$ cat src/rtl/vga_pixel_shifter_pkg.sv
`default_nettype none
// ============================================================================
// Module      : vga_pkg
// Description : Text-mode attribute fields and the shared pixel colour rule.
// Revision    : 1.0 - initial release
// ============================================================================
package vga_pkg;

    localparam int         c_ATTR_BLINK  = 7;
    localparam int         c_ATTR_BG_MSB = 6;
    localparam int         c_ATTR_BG_LSB = 4;
    localparam int         c_ATTR_FG_MSB = 3;
    localparam int         c_ATTR_FG_LSB = 0;
    localparam logic [3:0] c_RGBI_BLACK  = 4'b0000;

    // Blinking text falls back to bg in the "on" phase; the cursor inverts the pixel.
    function automatic logic [3:0] attr_colour(
        input logic       pix,
        input logic [7:0] attr,
        input logic       blink_ph,
        input logic       cur
    );
        logic [3:0] w_bg;
        logic [3:0] w_fg;
        logic       w_p;
        w_bg = {1'b0, attr[c_ATTR_BG_MSB:c_ATTR_BG_LSB]};
        w_fg = (attr[c_ATTR_BLINK] & blink_ph) ? w_bg : attr[c_ATTR_FG_MSB:c_ATTR_FG_LSB];
        w_p  = pix ^ (cur & blink_ph);
        return w_p ? w_fg : w_bg;
    endfunction

endpackage
`default_nettype wire

$ cat src/rtl/vga_pixel_shifter_if.sv
`default_nettype none
// ============================================================================
// Module      : vga_pixel_shifter_if
// Description : Character/sync inputs and pixel/sync outputs of the shifter.
// Revision    : 1.0 - initial release
// ============================================================================
interface vga_pixel_shifter_if;

    logic       shload_n;
    logic       blank;
    logic       vblank_n;
    logic       hsync;
    logic       vsync;
    logic [7:0] font_data;
    logic [7:0] attr;
    logic       cursor_hit;
    logic [3:0] rgbi;
    logic       hsync_o;
    logic       vsync_o;
    logic       blink_ph;

    modport master (
        output shload_n, blank, vblank_n, hsync, vsync, font_data, attr, cursor_hit,
        input  rgbi, hsync_o, vsync_o, blink_ph
    );

    modport slave (
        input  shload_n, blank, vblank_n, hsync, vsync, font_data, attr, cursor_hit,
        output rgbi, hsync_o, vsync_o, blink_ph
    );

endinterface
`default_nettype wire

$ cat src/rtl/vga_pixel_shifter_sync_delay.sv
`default_nettype none
// ============================================================================
// Module      : vga_sync_delay
// Description : Fixed-length delay line for a sync signal, resets to IDLE.
// Revision    : 1.0 - initial release
// ============================================================================
module vga_sync_delay #(
    parameter int   DLY  = 2,
    parameter logic IDLE = 1'b1
) (
    input  wire logic pclk,
    input  wire logic rst_n,
    input  wire logic i_din,
    output logic      o_dout
);

    logic [DLY-1:0] r_line;

    generate
        if (DLY == 1) begin : g_single
            always_ff @(posedge pclk or negedge rst_n) begin
                if (!rst_n) r_line <= IDLE;
                else        r_line <= i_din;
            end
        end else begin : g_chain
            always_ff @(posedge pclk or negedge rst_n) begin
                if (!rst_n) r_line <= {DLY{IDLE}};
                else        r_line <= {r_line[DLY-2:0], i_din};
            end
        end
    endgenerate

    assign o_dout = r_line[DLY-1];

endmodule
`default_nettype wire

$ cat src/rtl/vga_pixel_shifter.sv
`default_nettype none
// ============================================================================
// Module      : vga_pixel_shifter
// Description : Text-mode pixel serializer with sync alignment and blink timer.
// Revision    : 1.0 - initial release
// ============================================================================
module vga_pixel_shifter
    import vga_pkg::*;
#(
    parameter int   SYNC_DLY  = 2,
    parameter logic SYNC_IDLE = 1'b1,
    parameter int   BLINK_BIT = 4
) (
    input wire logic           pclk,
    input wire logic           rst_n,
    vga_pixel_shifter_if.slave bus
);

    logic [7:0] r_shreg;
    logic [7:0] r_attr;
    logic       r_blank;
    logic       r_cur;
    logic [3:0] r_rgbi;
    logic [7:0] r_frame_cnt;
    logic       r_vblank_n_d;
    logic       w_blink_ph;

    assign w_blink_ph = r_frame_cnt[BLINK_BIT];

    // A load edge emits the new cell's leftmost pixel straight from the inputs.
    always_ff @(posedge pclk or negedge rst_n) begin
        if (!rst_n) begin
            r_shreg <= 8'd0;
            r_attr  <= 8'd0;
            r_blank <= 1'b1;
            r_cur   <= 1'b0;
            r_rgbi  <= c_RGBI_BLACK;
        end else if (!bus.shload_n) begin
            r_shreg <= bus.font_data;
            r_attr  <= bus.attr;
            r_blank <= bus.blank;
            r_cur   <= bus.cursor_hit;
            r_rgbi  <= bus.blank ? c_RGBI_BLACK
                                 : attr_colour(bus.font_data[7], bus.attr, w_blink_ph, bus.cursor_hit);
        end else begin
            r_shreg <= {r_shreg[6:0], 1'b0};
            r_rgbi  <= r_blank ? c_RGBI_BLACK
                               : attr_colour(r_shreg[6], r_attr, w_blink_ph, r_cur);
        end
    end

    always_ff @(posedge pclk or negedge rst_n) begin
        if (!rst_n) begin
            r_vblank_n_d <= 1'b1;
            r_frame_cnt  <= 8'd0;
        end else begin
            r_vblank_n_d <= bus.vblank_n;
            if (r_vblank_n_d && !bus.vblank_n)
                r_frame_cnt <= r_frame_cnt + 8'd1;
        end
    end

    assign bus.rgbi     = r_rgbi;
    assign bus.blink_ph = w_blink_ph;

    vga_sync_delay #(.DLY(SYNC_DLY), .IDLE(SYNC_IDLE)) u_hsync_dly (
        .pclk   (pclk),
        .rst_n  (rst_n),
        .i_din  (bus.hsync),
        .o_dout (bus.hsync_o)
    );

    vga_sync_delay #(.DLY(SYNC_DLY), .IDLE(SYNC_IDLE)) u_vsync_dly (
        .pclk   (pclk),
        .rst_n  (rst_n),
        .i_din  (bus.vsync),
        .o_dout (bus.vsync_o)
    );

endmodule
`default_nettype wire
$ cat src/flat_wrapper.sv
// flat-port wrapper written by rule: the top's interface ports become plain ports
module vga_pixel_shifter_flat import vga_pkg::*;
#(
    parameter int   SYNC_DLY  = 2,
    parameter logic SYNC_IDLE = 1'b1,
    parameter int   BLINK_BIT = 4
)
  (pclk, rst_n, bus_shload_n, bus_blank, bus_vblank_n, bus_hsync, bus_vsync, bus_font_data, bus_attr, bus_cursor_hit, bus_rgbi, bus_hsync_o, bus_vsync_o, bus_blink_ph);
  vga_pixel_shifter_if bus_i ();
  input wire logic pclk;
  input wire logic rst_n;
  input wire logic [$bits(bus_i.shload_n)-1:0] bus_shload_n;
  input wire logic [$bits(bus_i.blank)-1:0] bus_blank;
  input wire logic [$bits(bus_i.vblank_n)-1:0] bus_vblank_n;
  input wire logic [$bits(bus_i.hsync)-1:0] bus_hsync;
  input wire logic [$bits(bus_i.vsync)-1:0] bus_vsync;
  input wire logic [$bits(bus_i.font_data)-1:0] bus_font_data;
  input wire logic [$bits(bus_i.attr)-1:0] bus_attr;
  input wire logic [$bits(bus_i.cursor_hit)-1:0] bus_cursor_hit;
  output wire logic [$bits(bus_i.rgbi)-1:0] bus_rgbi;
  output wire logic [$bits(bus_i.hsync_o)-1:0] bus_hsync_o;
  output wire logic [$bits(bus_i.vsync_o)-1:0] bus_vsync_o;
  output wire logic [$bits(bus_i.blink_ph)-1:0] bus_blink_ph;
  assign bus_i.shload_n = bus_shload_n;
  assign bus_i.blank = bus_blank;
  assign bus_i.vblank_n = bus_vblank_n;
  assign bus_i.hsync = bus_hsync;
  assign bus_i.vsync = bus_vsync;
  assign bus_i.font_data = bus_font_data;
  assign bus_i.attr = bus_attr;
  assign bus_i.cursor_hit = bus_cursor_hit;
  assign bus_rgbi = bus_i.rgbi;
  assign bus_hsync_o = bus_i.hsync_o;
  assign bus_vsync_o = bus_i.vsync_o;
  assign bus_blink_ph = bus_i.blink_ph;
  vga_pixel_shifter #(.SYNC_DLY(SYNC_DLY), .SYNC_IDLE(SYNC_IDLE), .BLINK_BIT(BLINK_BIT)) u_core (.pclk(pclk), .rst_n(rst_n), .bus(bus_i));
endmodule
$ cat config.mk
export PLATFORM = asap7
export DESIGN_NAME = vga_pixel_shifter_flat
export DESIGN_NICKNAME = d
export VERILOG_FILES = /design/src/rtl/vga_pixel_shifter_pkg.sv /design/src/rtl/vga_pixel_shifter_if.sv /design/src/rtl/vga_pixel_shifter_sync_delay.sv /design/src/rtl/vga_pixel_shifter.sv /design/src/flat_wrapper.sv
export SDC_FILE = /design/constraint.sdc
export NUM_CORES = 1
export LEC_CHECK = 0
export BUFFER_PORTS_ARGS = -buffer_cell BUFx2_ASAP7_75t_R
export CAP_MARGIN = 20
export CORE_AREA = 1 1 8.3 8.5
export CORNER = BC
export DETAILED_ROUTE_END_ITERATION = 6
export DIE_AREA = 0 0 9.3 9.5
export SLEW_MARGIN = 10
export SYNTH_ARGS = -nofsm -noshare
export SYNTH_HDL_FRONTEND = slang
export SYNTH_HIERARCHICAL = 1
export SYNTH_MINIMUM_KEEP_SIZE = 0
export SYNTH_SLANG_ARGS = --single-unit
$ cat constraint.sdc
# times in ps, capacitances in fF
create_clock -name pclk -period 152 [get_ports pclk]
set_input_delay 22.8 -clock pclk [delete_from_list [all_inputs] [get_ports pclk]]
set_output_delay 22.8 -clock pclk [all_outputs]
set_load 0.5 [all_outputs]
Yosys cells after proc, flatten, opt, wreduce, memory -nomap -nowiden
Cells that the tools add are included.

word-level totals
  register bits after elaboration = 34
  input bits = 24
  logic and storage cells = 26

cells by class
  add/sub/neg operators = 1
  multiplexer cells = 8
  bitwise gates (word level) = 6
  reductions and logical operators = 2

operators by type and width
  operator             number
  $mux 4               7
  $add 8x1->8 const B  1
  $mux 7               1
  $and 1x1->1          4
  $xor 1x1->1          2
  $logic_and 1x1->1    1
  $logic_not 1->1      1

Longest topological paths before layout
Gate-level depths: netlist of the first run.

  word-level depth = 5
  mapped depth = 5

Hierarchy
The synthesis of the first run kept the hierarchy.

by module, submodules not included
  module             instances  cells each  area each (sq um)  sequential area each (sq um)
  vga_pixel_shifter  1          114         18.750             10.235
  vga_sync_delay     2          5           0.948              0.758

Worst setup path after synthesis of the first run
Ideal clock, no wire load.

  path kind = register to register
  start = register u_core.r_frame_cnt[4]
  end = register u_core.r_rgbi[0], in the netlist u_core/bus.rgbi[0]
  setup time = 14.8 ps
  arrival time = 138.0 ps
  data required time = 137.2 ps
  setup slack = -0.9 ps
  stages on the path, launching flop included = 4
  path buffers = 0
  period minus slack after synthesis = 152.9 ps
  cell sequence = DFFASRHQNx1 OR4x1 NAND2x1 AO221x2

between the ends
  word-level cells in the longest chain between the ends = 5
  elaborated cells between the ends (all ways) = 13
  those cells by class = mux (7); bitwise (6)

RTL lines
  what                                   RTL line                                                  text
  start, declared                        vga_pixel_shifter.sv:24                                   logic [7:0] r_frame_cnt;
  start signal, assigned                 vga_pixel_shifter.sv:59                                   r_frame_cnt <= r_frame_cnt + 8'd1;
  $and 1x1->1, on equally long branches  vga_pixel_shifter_pkg.sv:27, vga_pixel_shifter_pkg.sv:28
  $mux 4 or $xor 1x1->1 (tied branches)  vga_pixel_shifter_pkg.sv:27, vga_pixel_shifter_pkg.sv:28
  $mux 4                                 vga_pixel_shifter_pkg.sv:29                               return w_p ? w_fg : w_bg;
  $mux 4, on equally long branches       vga_pixel_shifter.sv:43, vga_pixel_shifter.sv:47
  $mux 4 (*)                             vga_pixel_shifter.sv:38                                   end else if (!bus.shload_n) begin
  end signal, assigned                   vga_pixel_shifter.sv:37                                   r_rgbi <= c_RGBI_BLACK;
  end signal, assigned                   vga_pixel_shifter.sv:43                                   r_rgbi <= bus.blank ? c_RGBI_BLACK
  end signal, assigned                   vga_pixel_shifter.sv:47                                   r_rgbi <= r_blank ? c_RGBI_BLACK
  end, declared                          vga_pixel_shifter.sv:23                                   logic [3:0] r_rgbi;

Mark *: on every way between the ends. The rest lies on a longest branch, timed or not.
A chain may end at the register's enable or synchronous reset.

Worst setup path in the final report of the first run
  start = register u_core.r_attr[7]
  end = register u_core.r_rgbi[1], in the netlist u_core/bus.rgbi[1]

between the ends
  word-level cells in the longest chain between the ends = 5

RTL lines
  what                    RTL line                     text
  start, declared         vga_pixel_shifter.sv:20      logic [7:0] r_attr;
  start signal, assigned  vga_pixel_shifter.sv:40      r_attr <= bus.attr;
  $and 1x1->1             vga_pixel_shifter_pkg.sv:27  w_fg = (attr[c_ATTR_BLINK] & blink_ph) ? w_bg : attr[c_ATTR_FG_MSB:c_ATTR_FG_LSB];
  $mux 4                  vga_pixel_shifter_pkg.sv:27
  $mux 4                  vga_pixel_shifter_pkg.sv:29
  $mux 4                  vga_pixel_shifter.sv:47
  $mux 4                  vga_pixel_shifter.sv:38

Every way passes these cells.

==> results of run 1 <==
[power breakdown]
group,switching (mW),internal (mW)
registers,0.0421,0.328
logic,0.106,0.152
clock network,0.101,0.111
total,0.248,0.592
[timing repair]
action / 4_1_cts / 5_1_grt
cloned: 0 / 0
setup endpoints to repair: 4 / 3
resized for setup: 1 / 0
pin swaps: 4 / 1
hold buffers: 24 / 0
hold endpoints to repair: 40 / 0
[routing by layer]
layer / wire length [um] / global-route usage / vias up
M7: 0 / 0 / -
M1: - / - / 560
M2: 128 / 0.102 / 768
M3: 177 / 0.109 / 58
M5: 21 / 0.0304 / 0
M4: 25 / 0.0243 / 21
M6: 0 / 0 / 0
[synthesized netlist by cell type, types with 2 or more instances]
cell / count / area share
TIEHIx1: 3 / 0.0064
NAND2x1: 16 / 0.068
DFFASRHQNx1: 31 / 0.57
BUFx2: 3 / 0.011
AND4x1: 3 / 0.015
OAI22x1: 3 / 0.021
OR3x1: 5 / 0.021
XOR2x2: 2 / 0.016
AND2x2: 8 / 0.034
NOR2x1: 8 / 0.034
XNOR2x2: 2 / 0.016
AO32x1: 2 / 0.011
INVx1: 8 / 0.017
INVx3: 4 / 0.014
OAI21x1: 12 / 0.068
OA21x2: 5 / 0.025
AO221x2: 3 / 0.023
[registers in the layout, summed over array words and instances (netlist names)]
name / flops
u_core/u_hsync_dly/r_line: 2
u_core/r_shreg: 7
u_core/u_vsync_dly/r_line: 2
u_core/r_blank: 1
u_core/r_vblank_n_d: 1
u_core/bus.rgbi: 4
u_core/r_attr: 8
u_core/r_frame_cnt: 5
u_core/r_cur: 1
[cell type report]
cell class | count | area, um^2 | area share
inverters | 13 | 0.729 | 0.0255
multi-input cells | 73 | 7.68 | 0.269
well taps | 54 | 1.57 | 0.0550
tie cells | 31 | 1.36 | 0.0474
clock buffers | 8 | 0.787 | 0.0275
repair buffers | 63 | 4.72 | 0.165
flip-flops and latches | 31 | 11.8 | 0.411
[path summary, 6_finish.rpt]
path                       cells after the start  slack, ps               from                  to
max reg2reg                                    4       -0.6   u_core/r_attr[7]  u_core/bus.rgbi[1]
max in group asynchronous                      3         86              rst_n    u_core/r_attr[2]
max                                            4       -0.6   u_core/r_attr[7]  u_core/bus.rgbi[1]
min reg2reg                                    1         34  u_core/r_shreg[2]   u_core/r_shreg[3]
min                                            2          5       bus_shload_n    u_core/r_attr[0]
min in group asynchronous                      2          8              rst_n  u_core/bus.rgbi[1]
[cell families after synthesis]
family | Yosys count
xor+xnor | 4
other cells | 3
simple gates | 43
compound gates | 26
flops | 31
buf+inv | 17
==> run_results.csv, run 1 <==
group,metric,value,unit
status,status,"finished with violations",
status,violations,"negative setup slack",
yosys,post_synth_and_or_nand_nor_area_fraction,0.188,
placement,post-place-cells,241,
final_layout,final_cells,273,
grt,track_usage,0.0541,
timing,tightest_slew,92.8,ps
final_layout,drive_above_1_share,0.452,
final_layout,final_cell_area,28.6,um^2
timing,rsz0062_at_grt,"yes",
clock_network,clockRootBuffer,"BUFx2",
timing,clock_skew,2.44,ps
route,dr.pass1.iters,3,
die,fp-row-count,27,
worst_setup_path,worst_setup_path_start_kind,"flip-flop",
worst_setup_path,cp-end-kind,"flip-flop",
yosys,netlist_area,20.6,um^2
final_layout,num_antenna_cells,0,
yosys,synth_comb_area_leader,"simple AND/OR/NAND/NOR gates",
grt,grt_max_degree,27,
worst_setup_path,criticalPathCategory,"flip-flop to flip-flop",
yosys,ys_ff_latch,31,
worst_setup_path,path_buf_inv,0,
timing,finalMaxSlewViolations,0,
timing,worst_slew_margin_rel,0.710,
die,dieArea,88.4,um^2
yosys,yosys_warnings,35,
final_layout,post-route-util,0.542,
clock_network,cts_tree,"done",
worst_setup_path,crit_chain,"AND2x2, AO32x2, OR3x1, AO221x2",
yosys,synth_xor_area_frac,0.0311,
placement,dp_slack,-3.78,ps
yosys,synth.avg_cell_area,0.166,um^2
pwr,p_leak,13.0,nW
final_layout,area_growth,38.6,%
pwr,total_power,840,uW
timing,fin_crit,153,ps
worst_setup_path,cp_max_fo,7,
route,wl_per_cell,1.29,um
die,die_x,9.30,um
clock_network,insertion_delay,36,ps
placement,dpl.hpwl,285,um
final_layout,fillers,299,
yosys,synthAdderAreaFrac,0,
clock_network,path_clk_slew,21,ps
die,die-height,9.50,um
route,detail_route.drc_violations,0,
timing,hold_viol,0,
route,drt_wl_total,353,um
route,num_vias,1407,
worst_setup_path,crit_arrival,186,ps
route,drtAntennaViolNets,0,
clock_network,clockBufferDepth,2,
final_layout,layout_common_cells,"BUFx2, DFFASRHQNx1, TIEHIx1",
clock_network,cts_setup_buffers,0,
clock_network,cts_buffers,5,
timing,setup_slack,-0.628,ps
timing,hold_ws,4.97,ps
yosys,synth_ff_type,"DFFASRHQNx1",
grt,grt_pass1_wl,600,um
yosys,synth-async-reset-ratio,1.00,
yosys,syn-instance-count,124,
worst_setup_path,crit_slowest_cell,"DFFASRHQNx1",
final_layout,nNetsFinal,242,
pwr,vdd_drop_max,0.00475,V
worst_hold_path,hp-class,"input pin to flip-flop",
die,design.portCount,31,
route,via_per_inst,5.15,
placement,io_buffer_count,30,
timing,fin_setup_tns,-0.628,ps
final_layout,layout_commonest_cell,"BUFx2",
grt,first_global_vias,1436,
yosys,yosysUniqueCellTypes,23,
route,drtIter0Drc,21,
worst_setup_path,max_stage_delay,48,ps
clock_network,htree_levels,2,
timing,min_period_over_period,1.00,
clock_network,cts_sinks,31,
yosys,synth_compound_area_frac,0.153,
placement,dpl-instance-area,26.1,um^2
placement,gp_congestion,0.491,
run,cap_viol_max_count,0,
worst_setup_path,cp.required,185,ps
die,floorplan.initialDensity,0.391,
pwr,power_density,29400,mW/mm^2
die,coreArea,52.8,um^2
worst_setup_path,crit_family,"compound AO/OA/AOI/OAI gates",
timing,timing.fmax,6550,MHz
timing,setup_viol,1,
grt,grt-ovfl-total,0,
yosys,synth-seq-area-share,0.569,
No activity file was read; power rests on OpenSTA's default activity.
==> run 2: changes to the inputs <==
--- a/config.mk
+++ b/config.mk
@@ -11,6 +11,8 @@
 export CORNER = BC
 export DETAILED_ROUTE_END_ITERATION = 6
 export DIE_AREA = 0 0 9.3 9.5
+export HOLD_SLACK_MARGIN = 15.0
+export PLACE_DENSITY = 0.62
 export SLEW_MARGIN = 10
 export SYNTH_ARGS = -nofsm -noshare
 export SYNTH_HDL_FRONTEND = slang
==> run 2 against run 1 <==
The run still ends with negative setup slack unresolved. Non-clock buffer count up 26. First-iteration DRC count is 9.5% higher. Largest power group unchanged. Register-to-register slack lost 3 ps. Die area stayed put. Sequential share of layout area fell by 2.6 points. Power is 2.7% higher. Clock-buffer cell count is 1 lower. Sequential cell count did not move. Critical path depth shrank 1.
==> run_results.csv, run 2 (synthesis gave the netlist of run 1 again) <==
group,metric,value,unit
status,status,"finished with violations",
pwr,total_power,863,uW
final_layout,layout_common_cells,"BUFx2, DFFASRHQNx1, TIEHIx1",
worst_hold_path,whs_path_depth,4,
final_layout,final_cell_area,30.5,um^2
clock_network,clockBufferDepth,2,
final_layout,largest-register,"u_core/r_attr",
timing,setup_slack,-3.15,ps
worst_setup_path,worst_setup_path_start_kind,"flip-flop",
placement,gp_congestion,0.486,
route,drtIter0Drc,23,
status,violations,"negative setup slack",
clock_network,cts_tree,"done",
clock_network,insertion_delay,37,ps
worst_setup_path,criticalPathCategory,"flip-flop to flip-flop",
die,die_x,9.30,um
timing,worst_slew_margin_rel,0.819,
final_layout,num_antenna_cells,0,
clock_network,cts_sinks,31,
timing,finalMaxSlewViolations,0,
grt,grt_max_degree,19,
final_layout,post-route-util,0.579,
final_layout,largest_reg_flops,8,
pwr,p_leak,14.1,nW
clock_network,htree_levels,2,
timing,setup_viol,3,
timing,min_period_over_period,1.02,
grt,first_global_vias,1595,
timing,tightest_slew,58.0,ps
die,design.portCount,31,
clock_network,path_clk_slew,24,ps
clock_network,cts_buffers,5,
route,via_per_inst,5.11,
worst_setup_path,r2r_cells,3,
run,cap_viol_max_count,0,
placement,dpl.hpwl,286,um
die,floorplan.initialDensity,0.391,
worst_hold_path,hp-class,"input pin to flip-flop",
die,fp-row-count,27,
worst_setup_path,cp.required,176,ps
timing,rsz0062_at_grt,"yes",
final_layout,final_cells,299,
pwr,vdd_drop_max,0.00676,V
route,wl_per_cell,1.32,um
final_layout,area_growth,47.9,%
die,coreArea,52.8,um^2
pwr,power_density,28300,mW/mm^2
timing,hold_ws,17.6,ps
final_layout,layout_commonest_cell,"BUFx2",
grt,grt-ovfl-total,0,
die,die-height,9.50,um
timing,fin_crit,155,ps
worst_setup_path,crit_arrival,179,ps
placement,dpl-instance-area,26.1,um^2
final_layout,largest_registers,"u_core/r_attr (8), u_core/r_shreg (7), u_core/r_frame_cnt (5)",
route,num_vias,1527,
timing,clock_skew,3.50,ps
route,detail_route.drc_violations,0,
timing,timing.fmax,6450,MHz
die,dieArea,88.4,um^2
grt,grt_pass1_wl,693,um
timing,hold_viol,0,
worst_setup_path,cp-end-kind,"flip-flop",
worst_setup_path,cp_max_fo,4,
clock_network,clockRootBuffer,"BUFx2",
placement,post-place-cells,241,
final_layout,drive_above_1_share,0.510,
placement,io_buffer_count,30,
route,drt_wl_total,395,um
route,drtAntennaViolNets,0,
route,dr.pass1.iters,2,
final_layout,nNetsFinal,268,
grt,track_usage,0.0625,
-- run 2: cell count changes in the layout (fill, tap and decap cells not counted) --
cell / delta
INVx4: +1
BUFx2: +24
BUFx3: +1
-- run 2: layer usage --
| metal | part of all wire | global-route usage | wire, um | vias to the layer above |
|---|---|---|---|---|
| M4 | 0.096 | 0.0276 | 38 | 26 |
| M2 | 0.33 | 0.119 | 132 | 804 |
| M5 | 0.053 | 0.0270 | 21 | 0 |
| M1 | - | - | - | 612 |
| M6 | 0 | 0 | 0 | 0 |
| M7 | 0 | 0 | 0 | - |
| M3 | 0.51 | 0.132 | 202 | 85 |
-- run 2: worst max-delay path: stages, from the launching register on --
cell and delay [ps]:
DFFASRHQNx1 59, OR4x1 39, NAND2x1 17, AO221x2 26
-- run 2: power breakdown --
part           leakage [nW]  internal (mW)  switching (mW)
logic                  9.92          0.164           0.111
registers              3.63          0.328          0.0430
clock network         0.587          0.107           0.109
-- run 2: final cells by class --
type                    instances  area [um^2]
clock buffers                   7        0.714
well taps                      54         1.57
clock inverters                 1       0.0875
multi-input cells              73         7.68
inverters                      13        0.729
fillers                       291         22.2
repair buffers                 89         6.63
flip-flops and latches         31         11.8
tie cells                      31         1.36
-- run 2: what timing repair did --
action | in CTS | in global routing
setup buffers | 1 | 0
setup endpoints to repair | 4 | 3
endpoints found under the hold margin | 49 | 1
resized for setup | 1 | 0
hold buffers | 48 | 1
pin swaps | 2 | 3
-- run 2: worst paths after layout --
check / from / endpoint / slack [ps]
setup / recovery: u_core/r_frame_cnt[4] / u_core/bus.rgbi[0] / -3
hold / removal: bus_vsync / u_core/u_vsync_dly/r_line[0] / 18
setup reg to reg: u_core/r_frame_cnt[4] / u_core/bus.rgbi[0] / -3
hold reg to reg: u_core/r_shreg[2] / u_core/r_shreg[3] / 34
max in group asynchronous: rst_n / u_core/r_frame_cnt[1] / 80
min in group asynchronous: rst_n / u_core/u_vsync_dly/r_line[1] / 20
-- run 2: per-stage QoR --
step	worst slack [ps]	setup TNS [ps]
after CTS	-3.09	-8.27
after floorplan	-0.472	-1.42
after global routing	-7.00	-19.0
final	-3.15	-8.82
after detailed placement	-3.10	-8.83
after global placement	-0.615	-1.69
==> run 3: changes to the inputs <==
--- a/config.mk
+++ b/config.mk
@@ -12,7 +12,7 @@
 export DETAILED_ROUTE_END_ITERATION = 6
 export DIE_AREA = 0 0 9.3 9.5
 export HOLD_SLACK_MARGIN = 15.0
-export PLACE_DENSITY = 0.62
+export PLACE_DENSITY = 0.59
 export SLEW_MARGIN = 10
 export SYNTH_ARGS = -nofsm -noshare
 export SYNTH_HDL_FRONTEND = slang
==> constraint.sdc (replaced) <==
# times in ps, capacitances in fF
create_clock -name pclk -period 170 [get_ports pclk]
set_input_delay 25.5 -clock pclk [delete_from_list [all_inputs] [get_ports pclk]]
set_output_delay 25.5 -clock pclk [all_outputs]
set_load 0.5 [all_outputs]
==> run 3 against run 2 <==
The flow now finishes without violations. Via count up 1.2%. Clock power shrank 39%. Final cell count down 2.7%. Global-route usage down 0.35 points. First-iteration DRC count fell by 83%. Largest cell class unchanged. Largest power group unchanged.
==> run_results.csv, run 3 (synthesis gave the netlist of run 1 again) <==
group,metric,value,unit
status,status,"finished clean",
route,drtAntennaViolNets,0,
grt,grt_pass1_wl,649,um
grt,first_global_vias,1538,
worst_setup_path,cp_max_fo,7,
worst_setup_path,path_buf_inv,0,
clock_network,cts-resized-gates,0,
route,num_vias,1545,
worst_setup_path,criticalPathCategory,"flip-flop to flip-flop",
worst_setup_path,cp.required,204,ps
die,die-height,9.50,um
worst_setup_path,crit_family,"compound AO/OA/AOI/OAI gates",
clock_network,clockBufferDepth,2,
timing,fin_crit,161,ps
timing,rsz0062_at_grt,"no",
worst_setup_path,crit_chain,"AND2x2, AO32x1, OR3x1, AO221x2",
pwr,vdd_drop_max,0.00349,V
timing,tightest_slew,63.7,ps
clock_network,cts_tree,"done",
final_layout,largest-register,"u_core/r_attr",
timing,fin_setup_tns,0,ps
die,die_x,9.30,um
timing,hold_ws,21.9,ps
timing,worst_slew_margin_rel,0.801,
final_layout,nNetsFinal,262,
placement,gp_congestion,0.488,
grt,grt-ovfl-total,0,
die,fp-row-count,27,
worst_setup_path,r2r_cells,4,
clock_network,clockRootBuffer,"BUFx2",
final_layout,num_antenna_cells,0,
clock_network,cts_setup_buffers,0,
final_layout,area_growth,43.6,%
route,m3_wirelength,204,um
timing,hold_viol,0,
route,routed.top_layer,"M5",
route,via_per_inst,5.31,
placement,io_buffer_count,30,
final_layout,largest_reg_flops,8,
route,dr_wl_m4,36,um
final_layout,layout_common_cells,"BUFx2, DFFASRHQNx1, TIEHIx1",
worst_setup_path,crit_arrival,196,ps
route,drtIter0Drc,4,
worst_setup_path,crit_slowest_cell,"DFFASRHQNx1",
route,detail_route.drc_violations,0,
final_layout,largest_registers,"u_core/r_attr (8), u_core/r_shreg (7), u_core/r_frame_cnt (5)",
worst_setup_path,max_stage_delay,51,ps
route,dr.pass1.iters,3,
die,coreArea,52.8,um^2
clock_network,insertion_delay,36,ps
worst_setup_path,cp-end-kind,"flip-flop",
worst_setup_path,worstSetupPathDepth,4,
placement,dpl.hpwl,273,um
clock_network,htree_levels,2,
timing,setup_viol,0,
timing,timing.fmax,6190,MHz
die,design.portCount,31,
route,drt_wl_total,387,um
clock_network,cts_sinks,31,
clock_network,cts_buffers,5,
final_layout,layout_commonest_cell,"BUFx2",
timing,clock_skew,1.75,ps
grt,grt_max_degree,14,
pwr,power_density,23500,mW/mm^2
route,wl_m2,128,um
die,floorplan.initialDensity,0.391,
timing,finalMaxSlewViolations,0,
final_layout,drive_above_1_share,0.489,
clock_network,path_clk_slew,20,ps
worst_setup_path,worst_setup_path_start_kind,"flip-flop",
worst_hold_path,hp-class,"input pin to flip-flop",
run,cap_viol_max_count,0,
die,dieArea,88.4,um^2
worst_hold_path,whs_path_depth,4,
pwr,p_leak,13.3,nW
timing,min_period_over_period,0.950,
route,wl_per_cell,1.33,um
grt,track_usage,0.0590,
[run 3: cell count changes in the layout (fill, tap and decap cells not counted)]
cell    delta
AO32x1     +1
AO32x2     -1
BUFx3      -5
BUFx8      -2
INVx4      -1
[run 3: report_power, final]
group          internal (mW)  switching [mW]
Combinational          0.137          0.0956
Clock                 0.0472          0.0846
Sequential             0.294          0.0390
[run 3: per-layer routing]
| metal | GRT usage | vias up |
|---|---|---|
| M1 | - | 598 |
| M2 | 0.107 | 849 |
| M3 | 0.126 | 75 |
| M6 | 0 | 0 |
| M4 | 0.0289 | 23 |
| M7 | 0 | - |
| M5 | 0.0255 | 0 |
[run 3: repair_timing]
| action | 4_1_cts | 5_1_grt |
|---|---|---|
| hold buffers | 47 | 1 |
| endpoints found under the hold margin | 44 | 1 |
| endpoints found under the setup margin | 0 | 0 |
[run 3: per-stage QoR]
step           std cells  instance area, um^2  utilization  total power, mW  setup WS, ps
2_1_floorplan        152                 21.9            -            0.489          17.1
3_3_place_gp         237                 25.7        0.487            0.544          14.5
3_5_place_dp         237                 25.7        0.487            0.548          11.8
4_1_cts              290                 29.6        0.561            0.700          10.4
5_1_grt              291                 29.6        0.562            0.722          5.57
6_report             291                 29.6        0.562            0.697          8.52
[run 3: worst register-to-register path, delay by kind of cell, from the launching register on]
kind / cells / stage delay (ps)
AO/OA/AOI/OAI: 2 / 62
flip-flops: 1 / 51
AND/OR/NAND/NOR: 2 / 48
[run 3: path summary, 6_finish.rpt]
check                                  start                            to  slack (ps)
setup / recovery            u_core/r_attr[7]            u_core/bus.rgbi[2]           9
hold reg to reg            u_core/r_shreg[2]             u_core/r_shreg[3]          34
max in group asynchronous              rst_n             u_core/r_shreg[6]         100
min in group asynchronous              rst_n  u_core/u_vsync_dly/r_line[1]          24
hold / removal                     bus_hsync  u_core/u_hsync_dly/r_line[0]          22
setup reg to reg            u_core/r_attr[7]            u_core/bus.rgbi[2]           9
[run 3: final cells by class]
| class | count | area (um^2) |
|---|---|---|
| Timing Repair Buffer | 83 | 6.12 |
| Clock buffer | 6 | 0.437 |
| Inverter | 13 | 0.729 |
| Fill cell | 293 | 23.1 |
| Sequential cell | 31 | 11.8 |
| Multi-Input combinational cell | 73 | 7.67 |
| Tie cell | 31 | 1.36 |
| Tap cell | 54 | 1.57 |
